--- src/rtl/instr_sequencer_if.sv ---
// Phase-strobe / ROM / status bundle between the phase state machine and the
// instruction sequencer. The state machine (and ROM) side is the master.
interface instr_sequencer_if #(
  parameter int ADDR_W = 8
);
  logic              fetch;
  logic              exec1;
  logic              exec2;
  logic [15:0]       instr;
  logic [ADDR_W-1:0] pc;
  logic [15:0]       ir;
  logic              extra;
  logic              p;
  logic              done;
  logic              err;

  modport master (
    output fetch, exec1, exec2, instr,
    input  pc, ir, extra, p, done, err
  );

  modport slave (
    input  fetch, exec1, exec2, instr,
    output pc, ir, extra, p, done, err
  );
endinterface

--- src/rtl/instr_sequencer.sv ---
// Fetch/decode companion to the CPU phase state machine. Owns PC, IR and the
// repeat counter; tells the state machine when an instruction needs EXEC2 or
// another execute pass, and flags when it retires.
module instr_sequencer #(
  parameter int          ADDR_W       = 8,
  parameter logic [11:0] RESET_PC     = 12'd0,
  parameter logic [15:0] TWO_CYC_MASK = 16'h00F0,
  parameter logic [15:0] REP_MASK     = 16'h0300,
  parameter logic [3:0]  JMP_OP       = 4'hF
) (
  input  logic              i_clk,
  input  logic              i_reset,
  instr_sequencer_if.slave  bus
);

  logic [ADDR_W-1:0] r_pc;
  logic [15:0]       r_ir;
  logic [3:0]        r_rep_cnt;
  logic              r_err;

  logic              w_legal;
  logic [3:0]        w_op;
  logic              w_extra;
  logic              w_p;
  logic              w_pass_end;
  logic              w_done;
  logic              w_rep_nz;
  logic [ADDR_W-1:0] w_jmp_pc;
  logic [ADDR_W-1:0] w_reset_pc;
  logic [ADDR_W+11:0] w_jmp_ext;
  logic [ADDR_W+11:0] w_rst_ext;

  // Phase decode and same-cycle status towards the state machine
  always_comb begin
    w_legal    = $onehot({bus.fetch, bus.exec1, bus.exec2});
    w_op       = r_ir[15:12];
    w_rep_nz   = (r_rep_cnt != 4'd0);
    w_extra    = w_legal & bus.exec1 & TWO_CYC_MASK[w_op];
    w_p        = w_legal & w_rep_nz & (bus.exec1 | bus.exec2);
    w_pass_end = w_legal & ((bus.exec1 & ~w_extra) | bus.exec2);
    w_done     = w_pass_end & ~w_rep_nz;
    // Jump target is IR[11:0] truncated or zero-extended to the PC width
    w_jmp_ext  = {{ADDR_W{1'b0}}, r_ir[11:0]};
    w_jmp_pc   = w_jmp_ext[ADDR_W-1:0];
    w_rst_ext  = {{ADDR_W{1'b0}}, RESET_PC};
    w_reset_pc = w_rst_ext[ADDR_W-1:0];
  end

  // PC, IR, repeat counter and sticky error
  always_ff @(posedge i_clk) begin
    if (i_reset) begin
      r_pc      <= w_reset_pc;
      r_ir      <= 16'h0000;
      r_rep_cnt <= 4'd0;
      r_err     <= 1'b0;
    end else if (!w_legal) begin
      r_err <= 1'b1;
    end else begin
      if (bus.fetch) begin
        r_ir      <= bus.instr;
        r_pc      <= r_pc + 1'b1;
        r_rep_cnt <= REP_MASK[bus.instr[15:12]] ? bus.instr[3:0] : 4'd0;
      end
      if (w_pass_end && w_rep_nz)
        r_rep_cnt <= r_rep_cnt - 4'd1;
      if (w_done && (w_op == JMP_OP))
        r_pc <= w_jmp_pc;
    end
  end

  assign bus.pc    = r_pc;
  assign bus.ir    = r_ir;
  assign bus.extra = w_extra;
  assign bus.p     = w_p;
  assign bus.done  = w_done;
  assign bus.err   = r_err;

endmodule

--- src/flat_wrapper.sv ---
// flat-port wrapper written by rule: the top's interface ports become plain ports
module instr_sequencer_flat 
#(
  parameter int          ADDR_W       = 8,
  parameter logic [11:0] RESET_PC     = 12'd0,
  parameter logic [15:0] TWO_CYC_MASK = 16'h00F0,
  parameter logic [15:0] REP_MASK     = 16'h0300,
  parameter logic [3:0]  JMP_OP       = 4'hF
)
  (i_clk, i_reset, bus_fetch, bus_exec1, bus_exec2, bus_instr, bus_pc, bus_ir, bus_extra, bus_p, bus_done, bus_err);
  instr_sequencer_if #(.ADDR_W(ADDR_W)) bus_i ();
  input  logic i_clk;
  input  logic i_reset;
  input wire logic [$bits(bus_i.fetch)-1:0] bus_fetch;
  input wire logic [$bits(bus_i.exec1)-1:0] bus_exec1;
  input wire logic [$bits(bus_i.exec2)-1:0] bus_exec2;
  input wire logic [$bits(bus_i.instr)-1:0] bus_instr;
  output wire logic [$bits(bus_i.pc)-1:0] bus_pc;
  output wire logic [$bits(bus_i.ir)-1:0] bus_ir;
  output wire logic [$bits(bus_i.extra)-1:0] bus_extra;
  output wire logic [$bits(bus_i.p)-1:0] bus_p;
  output wire logic [$bits(bus_i.done)-1:0] bus_done;
  output wire logic [$bits(bus_i.err)-1:0] bus_err;
  assign bus_i.fetch = bus_fetch;
  assign bus_i.exec1 = bus_exec1;
  assign bus_i.exec2 = bus_exec2;
  assign bus_i.instr = bus_instr;
  assign bus_pc = bus_i.pc;
  assign bus_ir = bus_i.ir;
  assign bus_extra = bus_i.extra;
  assign bus_p = bus_i.p;
  assign bus_done = bus_i.done;
  assign bus_err = bus_i.err;
  instr_sequencer #(.ADDR_W(ADDR_W), .RESET_PC(RESET_PC), .TWO_CYC_MASK(TWO_CYC_MASK), .REP_MASK(REP_MASK), .JMP_OP(JMP_OP)) u_core (.i_clk(i_clk), .i_reset(i_reset), .bus(bus_i));
endmodule
--- config.mk ---
export PLATFORM = ihp-sg13g2
export DESIGN_NAME = instr_sequencer_flat
export DESIGN_NICKNAME = d
export VERILOG_FILES = /design/src/rtl/instr_sequencer_if.sv /design/src/rtl/instr_sequencer.sv /design/src/flat_wrapper.sv
export SDC_FILE = /design/constraint.sdc
export NUM_CORES = 1
export LEC_CHECK = 0
export ABC_CLOCK_PERIOD_IN_PS = 1200
export BUFFER_PORTS_ARGS = -buffer_cell sg13g2_buf_4
export CAP_MARGIN = 20
export CORE_MARGIN = 35
export CORE_UTILIZATION = 52
export CTS_CLUSTER_DIAMETER = 200
export DETAILED_ROUTE_END_ITERATION = 10
export PLACE_DENSITY = 0.81
export SETUP_SLACK_MARGIN = 0.05
export SYNTH_ARGS = -nofsm -noshare
export SYNTH_HDL_FRONTEND = slang
export SYNTH_SLANG_ARGS = --single-unit
--- constraint.sdc ---
create_clock -name i_clk -period 1.2 [get_ports i_clk]
set_input_delay 0.18 -clock i_clk [delete_from_list [all_inputs] [get_ports i_clk]]
set_output_delay 0.18 -clock i_clk [all_outputs]
set_load 0.03 [all_outputs]
Word level (Yosys, flattened, before mapping)
Memory sizes are Yosys's and may differ from the RTL's. A register that Yosys moved wholly into a read port is not among the register bits.
Index checks and enable logic that the tools add are counted.
Storage, ports and cells
  flip-flop bits (word level): 29
  ROM bits: 32
  input port bits: 21
  output and inout port bits: 28
  word-level logic and storage cells: 42
  memories: 2
Cells by class
  add/sub/neg operators: 4
  $lt $le $gt $ge: 2
  equal/unequal tests: 2
  mux-type cells: 9
  bitwise gates (word level): 11
  reduce and logical (&&, ||, !) cells: 8
Memories
  (no name shown): words 16, width 1, read ports 1, clocked after Yosys merged registers in 1, wr ports 0, line instr_sequencer.sv:38  | w_extra = w_legal & bus.exec1 & TWO_CYC_MASK[w_op];
  (no name shown): words 16, width 1, read ports 1, clocked after Yosys merged registers in 0, wr ports 0, line instr_sequencer.sv:62  | r_rep_cnt <= REP_MASK[bus.instr[15:12]] ? bus.instr[3:0] : 4'd0;
Operator list (number)
  $mux 4: 5
  $mux 8: 2
  $lt 4x5->1 const B: 2
  $add 8x1->8 const B: 1
  $and 1x1->1: 7
  $reduce_and 2->1: 3
  $eq 4x4->1 const B: 1
  $reduce_bool 2->1: 2
  $reduce_bool 4->1: 1
  $sub 4x1->4 const B: 1
  $add 1x1->2: 1
  $add 2x1->2: 1
  $eq 2x1->1 const B: 1
  $logic_and 1x1->1: 2
  $mux 1: 2
  $not 1->1: 2
  $or 1x1->1: 2

Depth between registers and ports, before layout
Gate-level depths: netlist of run 1.
  depth in word-level cells: 13
  gate-level depth with buffers: 8
  depth with buffers taken out: 5

Least setup slack after synthesis of run 1
OpenSTA, ideal clock, no wires.
  path type: reg-to-reg
  start point: reg u_core.r_rep_cnt[0]
  end point: reg u_core.r_pc[6], in the netlist u_core.bus.pc[6]
  library setup time: 0.138 ns
  data arrival time: 0.928 ns
  required time: 1.062 ns
  path slack: 0.134 ns
  cell stages (with the launch flop): 7
  path buffers: 1
  period minus slack after synthesis: 1.066 ns
  path through: dfrbpq_1 or2_1 or3_1 or3_1 buf_4 a21o_1 a221oi_1
On the way
  longest elaborated chain between the ends: 6
  elaborated cells between the ends (all ways): 7
  classes of those cells: mux (1); bitwise (2); reduce/logical (4)
Ends and longest elaborated chain
  from (decl): line instr_sequencer.sv:18  | logic [3:0] r_rep_cnt;
  from (signal assigned): line instr_sequencer.sv:62
  from (signal assigned): line instr_sequencer.sv:65  | r_rep_cnt <= r_rep_cnt - 4'd1;
  $reduce_bool 4->1 (*): line instr_sequencer.sv:37  | w_rep_nz = (r_rep_cnt != 4'd0);
  $not 1->1 (*): line instr_sequencer.sv:41  | w_done = w_pass_end & ~w_rep_nz;
  $and 1x1->1 (*): line instr_sequencer.sv:41
  $logic_and 1x1->1 (*): line instr_sequencer.sv:66  | if (w_done && (w_op == JMP_OP))
  $reduce_bool 2->1 (no line)
  $reduce_and 2->1 (no line)
  to (signal assigned): line instr_sequencer.sv:52  | r_pc <= w_reset_pc;
  to (signal assigned): line instr_sequencer.sv:61  | r_pc <= r_pc + 1'b1;
  to (signal assigned): line instr_sequencer.sv:67  | r_pc <= w_jmp_pc;
  to (decl): line instr_sequencer.sv:16  | logic [ADDR_W-1:0] r_pc;
Mark *: on every way between the ends. The rest lies on a longest branch, timed or not.
A chain may end at the register's enable or synchronous reset.

Worst setup path in the final report of run 1
Ends and elaborated chain as after synthesis.

==> results of run 1 <==
-- state kept, by name, indices dropped and copies added (netlist names), named ones only --
register	flops
u_core.bus.err	1
u_core.bus.ir	16
u_core.bus.pc	8
u_core.r_rep_cnt	4
-- layout make-up --
| cell class | instances | area share |
|---|---|---|
| tie | 30 | 0.0556 |
| clock inverter | 2 | 0.00278 |
| timing repair buffer | 66 | 0.214 |
| clock buffer | 9 | 0.0333 |
| inverter | 6 | 0.00833 |
| sequential | 30 | 0.376 |
| multi-input combinational | 132 | 0.310 |
-- power groups by stage --
| stage | clock [mW] | combinational [mW] | sequential [mW] |
|---|---|---|---|
| CTS | 0.539 | 0.185 | 1.39 |
| detailed placement | 0 | 0.185 | 1.41 |
| floorplan | 0 | 0.0766 | 1.42 |
| finish | 0.527 | 0.187 | 1.39 |
| global placement | 0 | 0.181 | 1.41 |
| global route | 0.589 | 0.204 | 1.39 |
-- path summary, 6_finish.rpt --
path / to / from / depth (start not counted) / slack (ps)
worst max-delay path: u_core.bus.pc[6]$_SDFFE_PP0P_ / u_core.r_rep_cnt[0]$_SDFFE_PP0P_ / 6 / 30
worst min register to register: u_core.bus.ir[11]$_SDFFE_PP0P_ / u_core.bus.ir[11]$_SDFFE_PP0P_ / 2 / 310
worst min-delay path: u_core.bus.ir[12]$_SDFFE_PP0P_ / i_reset / 2 / 100
worst max register to register: u_core.bus.pc[6]$_SDFFE_PP0P_ / u_core.r_rep_cnt[0]$_SDFFE_PP0P_ / 6 / 30
-- kinds of logic (layout without fill, tap and decap cells) --
group | after synthesis | in the layout
XOR/XNOR | 7 | 7
flip-flops | 30 | 30
AND/OR/NAND/NOR | 89 | 89
buffers and inverters | 16 | 83
other | 1 | 30
AO/OA/AOI/OAI | 35 | 35
multiplexers | 1 | 1
-- what timing repair did --
item / CTS / global route
setup buffers: 0 / 3
endpoints found under the setup margin: 6 / 10
pin swaps: 1 / 3
gates resized for setup: 1 / 3
-- metal layers --
metal | routed length, um | up-vias | global-route usage
Metal1 | - | 782 | -
Metal2 | 3860 | 634 | 0.118
Metal3 | 2750 | 29 | 0.0669
Metal5 | 0 | - | 0
Metal4 | 135 | 0 | 0
-- metrics by stage --
step | setup slack, ps | util
final | 29.7 | 0.784
after global routing | -14.6 | 0.784
after CTS | 55.1 | 0.779
after detailed placement | 8.78 | 0.750
after global placement | 79.2 | 0.750
after floorplan | 134 | -
-- cells in the final DEF (no fill, tap or decap) --
master,synthesis,final
buf_4,2,58
a22oi_1,4,4
nor2b_1,2,2
xor2_1,2,2
mux2_1,1,1
or2_1,3,3
and3_1,1,1
buf_1,5,14
and2_1,7,7
nor2_2,1,1
nor2_1,14,14
or3_1,3,3
nand4_1,1,1
nand2_1,36,36
nand2b_2,1,1
nor4_1,2,2
nor4_2,1,1
o21ai_1,4,4
nand3_1,3,3
nand3b_1,1,1
xnor2_1,5,5
nor3_1,10,10
tiehi,1,30
a221oi_1,1,1
buf_2,2,3
dfrbpq_2,0,2
inv_1,6,8
a21o_1,1,1
nand2b_1,3,3
a21oi_1,25,25
dfrbpq_1,30,28
-- worst max-delay path, delay by kind of cell, from the launching register on --
kind,cells,cell delay (ps)
flip-flops,1,200
AND/OR/NAND/NOR,4,630
buffers and inverters,1,90
AO/OA/AOI/OAI,1,110
==> results_dict.tcl, run 1 <==
set metrics [dict create \
    yosys_warnings 1 \
    avgSynthCellArea_um2 15.8 \
    pwr-share-comb 0.089 \
    die-area_um2 20700 \
    dp.cells 261 \
    power_density_nw_per_um2 538 \
    path_cells "or2_1 > or3_1 > or3_1 > buf_1 > or2_1 > a221oi_1" \
    slowest_delay_ps 230 \
    cts_buffers 9 \
    clkTransAtPathRegs_ps 40 \
    synth_compound_area_frac 0.118 \
    synth_top_area_share 0.519 \
    wl_um 6740 \
    drive_gt1_frac 0.240 \
    worstPathRequired_ps 1280 \
    synth_common_cells "nand2_1, dfrbpq_1, a21oi_1" \
    routedWlPerCell_um 24.5 \
    route.detailed.drc 0 \
    grt_pass1_wl_um 9740 \
    synth-xor-area-share 0.0359 \
    dieHeight_um 144 \
    p_switching_uw 362 \
    slew_violations 0 \
    grt_use_total 0.0449 \
    synth_seq_cells 30 \
    taps 0 \
    numClockSinks 30 \
    ys_top_cells_by_area "dfrbpq_1, nand2_1, a21oi_1" \
    synth_comb_area_leader "simple AND/OR/NAND/NOR gates" \
    muxShareOfSynthArea 0.00641 \
    clk_latency_ps 220 \
    power_frac_seq 0.661 \
    synth_top_cell_by_area "dfrbpq_1" \
    drt-pass1-iter-count 4 \
    hold_viol_final 0 \
    multi_input_area_um2 1210 \
    crit_fanout 6 \
    hold_ws_ps 104 \
    start_kind "flip-flop" \
    port_buffers 48 \
    grt_max_degree 9 \
    max_freq_ghz 0.854 \
    die_x_um 144 \
    critPathSlowestCell "or3_1" \
    io_pins 49 \
    synth-simple-area-share 0.269 \
    hold_buffers 0 \
    total_power_mw 2.11 \
    start_util 0.566 \
    place_congestion 0.510 \
    ant_nets 0 \
    fill_cells 217 \
    seq_area_um2 1470 \
    drv_cap 0 \
    netlist_instances 179 \
    worst_slew_pin_slew_ps 214 \
    clock_path_buffers 2 \
    path_class "reg2reg" \
    hold_path.class "in2reg" \
    placed_area_um2 3750 \
    avgViaCountPerCell 5.25 \
    grt_overflow 0 \
    synth_most_common_cell "nand2_1" \
    cts_tree "done" \
    finalSetupViolCount 0 \
    drv_fanout 0 \
    antenna_cells 0 \
    ys_seq_area_frac 0.519 \
    outcome "completed" \
    htree_num_levels 3 \
    drtIter0Drc 82 \
    p_int_mw 1.75 \
    coreArea_um2 5000 \
    setup_tns_ps 0 \
    fin_crit_ps 1170 \
    area_growth_syn_to_layout_pct 38.5 \
    synth_area_um2 2830 \
    finalClockSkew_ps 6.69 \
    pwr-share-clk 0.250 \
    dp.final_hpwl_um 5600 \
    final_cells 275 \
    vias 1445 \
    first_global_vias 1428 \
    netlist-cell-type-count 31 \
    cts_root_buffer "buf_4" \
    p_leak_nw 92.8 \
    synth_ff_type "dfrbpq_1" \
    switching_share 0.172 \
    finalNetCount 296 \
    rsz0062_at_grt "true" \
    antenna_found_initial 0 \
    fin_area_um2 3920 \
    vdd_drop_max_uv 14600 \
    finalCritPeriodShare 0.975 \
    endpoint_kind "flip-flop" \
    rows 18 \
    relSlewSlack 0.915 \
    crit_arrival_ps 1250 \
]
Note: power is estimated with default switching activity, not from simulation.
==> run 2: changes to the inputs <==
--- a/config.mk
+++ b/config.mk
@@ -5,14 +5,14 @@
 export SDC_FILE = /design/constraint.sdc
 export NUM_CORES = 1
 export LEC_CHECK = 0
+export ABC_AREA = 1
 export ABC_CLOCK_PERIOD_IN_PS = 1200
 export BUFFER_PORTS_ARGS = -buffer_cell sg13g2_buf_4
 export CAP_MARGIN = 20
 export CORE_MARGIN = 35
-export CORE_UTILIZATION = 52
+export CORE_UTILIZATION = 40
 export CTS_CLUSTER_DIAMETER = 200
 export DETAILED_ROUTE_END_ITERATION = 10
-export PLACE_DENSITY = 0.81
 export SETUP_SLACK_MARGIN = 0.05
 export SYNTH_ARGS = -nofsm -noshare
 export SYNTH_HDL_FRONTEND = slang
==> run 2 against run 1 <==
Global-route usage fell by 0.43 points. Total power rose by 13%. Synthesized cell count rose by 22%. Maximum frequency rose by 1.7%. Die area rose by 18%. Hold slack improved by 21 ps. Critical path depth rose by 1. Core utilization fell by 18 points. Final cell count rose by 22%. First-iteration DRC count fell by 22%.
==> results_dict.tcl, run 2 <==
set metrics [dict create \
    finalNetCount 351 \
    synth_top_cell_by_area "dfrbpq_1" \
    antenna_cells 0 \
    drt-pass1-iter-count 4 \
    coreArea_um2 7150 \
    rows 22 \
    synth_most_common_cell "nand2_1" \
    synth_seq_cells 30 \
    hold_viol_final 0 \
    place_congestion 0.527 \
    synth_common_cells "nand2_1, inv_1, dfrbpq_1" \
    ys_seq_area_frac 0.493 \
    vdd_drop_max_uv 15500 \
    crit_fanout 2 \
    wl_um 7260 \
    finalCritPeriodShare 0.959 \
    layout_common_cells "buf_4, inv_1, nand2_1, tiehi, buf_1" \
    die-area_um2 24400 \
    max_freq_ghz 0.869 \
    worst_slew_pin_slew_ps 208 \
    relSlewSlack 0.917 \
    hold_ws_ps 125 \
    io_pins 49 \
    worstPathRequired_ps 1020 \
    wl_metal2_um 4280 \
    wl_metal3_um 2920 \
    final_common_cell "buf_4" \
    grt_pass1_wl_um 10700 \
    crit_arrival_ps 970 \
    worst-r2r-cell-count 10 \
    pwr-share-clk 0.242 \
    slew_violations 0 \
    first_global_vias 1647 \
    finalClockSkew_ps 6.13 \
    antenna_found_initial 0 \
    routedWlPerCell_um 21.7 \
    drv_cap 0 \
    start_kind "flip-flop" \
    cts_buffers 9 \
    endpoint_kind "primary output" \
    total_power_mw 2.39 \
    crit_family "simple AND/OR/NAND/NOR gates" \
    cts_tree "done" \
    avgSynthCellArea_um2 13.7 \
    fin_crit_ps 1150 \
    outcome "completed" \
    worst-path-stages 7 \
    clkTransAtPathRegs_ps 40 \
    rsz0062_at_grt "true" \
    vias 1608 \
    pwr-share-comb 0.154 \
    power_frac_seq 0.604 \
    path_cells "nor2_2 > nand2_2 > nor2_2 > buf_2 > inv_2 > nor2_2 > buf_8" \
    cp_common_cell "nor2_2" \
    drtIter0Drc 64 \
    min_path_cells 2 \
    ys_top_cells_by_area "dfrbpq_1, nand2_1, a21oi_1" \
    netlist-cell-type-count 24 \
    drv_fanout 0 \
    die_x_um 156 \
    taps 0 \
    finalSetupViolCount 0 \
    grt_use_total 0.0406 \
    htree_num_levels 3 \
    port_buffers 48 \
    hold_path.class "in2reg" \
    avgViaCountPerCell 4.80 \
    p_leak_nw 198 \
    clock_path_buffers 2 \
    cp_num_buf_inv 3 \
    start_util 0.417 \
    wl_metal4_um 66 \
    slowest_delay_ps 190 \
    synth_top_area_share 0.493 \
    switching_share 0.201 \
    critPathSlowestCell "dfrbpq_2" \
    grt_max_degree 9 \
    synth_area_um2 2980 \
    path_class "reg2out" \
    netlist_instances 218 \
    yosys_warnings 1 \
    p_int_mw 1.91 \
    grt_overflow 0 \
    route.detailed.drc 0 \
    ant_nets 0 \
    numClockSinks 30 \
    power_density_nw_per_um2 551 \
    area_growth_syn_to_layout_pct 45.7 \
    synth_ff_type "dfrbpq_1" \
    largest_register_ffs 16 \
    p_switching_uw 480 \
    clk_latency_ps 220 \
    dieHeight_um 156 \
    cts_root_buffer "buf_4" \
    drive_gt1_frac 0.272 \
    dp.final_hpwl_um 5880 \
]
==> run 2: changes by cell type in the layout (fill, tap and decap cells not counted), sizes merged, moves of 6 or more <==
cell,before,now
inv,8,38
buf,75,94
o21ai,4,18
nand3,3,14
nand2,36,44
and2,7,1
nor2,15,21
==> run 2: cell type report <==
type	count	area [um^2]
repair buffers	80	978
clock buffers	14	167
multi-input cells	143	1290
fillers	412	2810
flip-flops and latches	30	1480
clock inverters	2	10.9
inverters	36	200
tie cells	30	218
==> run 2: what timing repair did <==
item,CTS,global route
setup buffers,2,6
pin swaps,2,14
resized for setup,4,16
setup endpoints to repair,4,13
gates cloned,0,0
hold buffers,0,0
==> run 2: through the flow <==
stage	worst slack [ps]	cells	instance area [um^2]	TNS, ps	util
after floorplan	71.8	247	3200	0	-
after global placement	46.3	311	4030	0	0.564
after detailed placement	-0.468	311	4030	-0.468	0.564
after CTS	64.6	329	4240	0	0.593
after global routing	-14.0	335	4340	-14.0	0.607
final	48.9	335	4340	0	0.607
==> run 2: layer usage <==
metal / GRT usage / up-vias / part of all wire
Metal2: 0.109 / 675 / 0.59
Metal3: 0.0587 / 17 / 0.40
Metal5: 0 / - / 0
Metal4: 0 / 0 / 0.0091
Metal1: - / 916 / -
==> run 2: worst register-to-register path, stage delays in order, from the launching register on <==
cell and delay, ps:
dfrbpq_2 190, nor2_2 70, nand2_2 70, nor2_2 80
nand4_1 170, buf_2 160, buf_2 90, nand3_1 40
nand2_1 60, nor2_2 60, nor2_2 40
==> run 2: cells by family after synthesis <==
kind of cell           count (synthesis)  synth area share
AND/OR/NAND/NOR                       95             0.262
AO/OA/AOI/OAI                         46             0.144
buffers and inverters                 44            0.0883
flip-flops                            30             0.493
XOR/XNOR                               2           0.00974
other                                  1           0.00244
==> run 2: path summary, 6_finish.rpt <==
kind	slack (ps)	startpoint	endpoint
min reg2reg	290	u_core.bus.err$_SDFFE_PP0N_	u_core.bus.err$_SDFFE_PP0N_
min	130	i_reset	u_core.r_rep_cnt[2]$_SDFFE_PP0P_
max	50	u_core.r_rep_cnt[1]$_SDFFE_PP0P_	bus_done
max reg2reg	70	u_core.r_rep_cnt[1]$_SDFFE_PP0P_	u_core.bus.pc[6]$_SDFFE_PP0P_
==> run 2: power groups by stage <==
stage          clock (mW)  combinational, mW  sequential, mW
6_report            0.578              0.368            1.44
5_1_grt             0.641              0.401            1.45
4_1_cts             0.595              0.351            1.44
3_5_place_dp            0              0.336            1.46
3_3_place_gp            0              0.334            1.46
2_1_floorplan           0              0.139            1.49
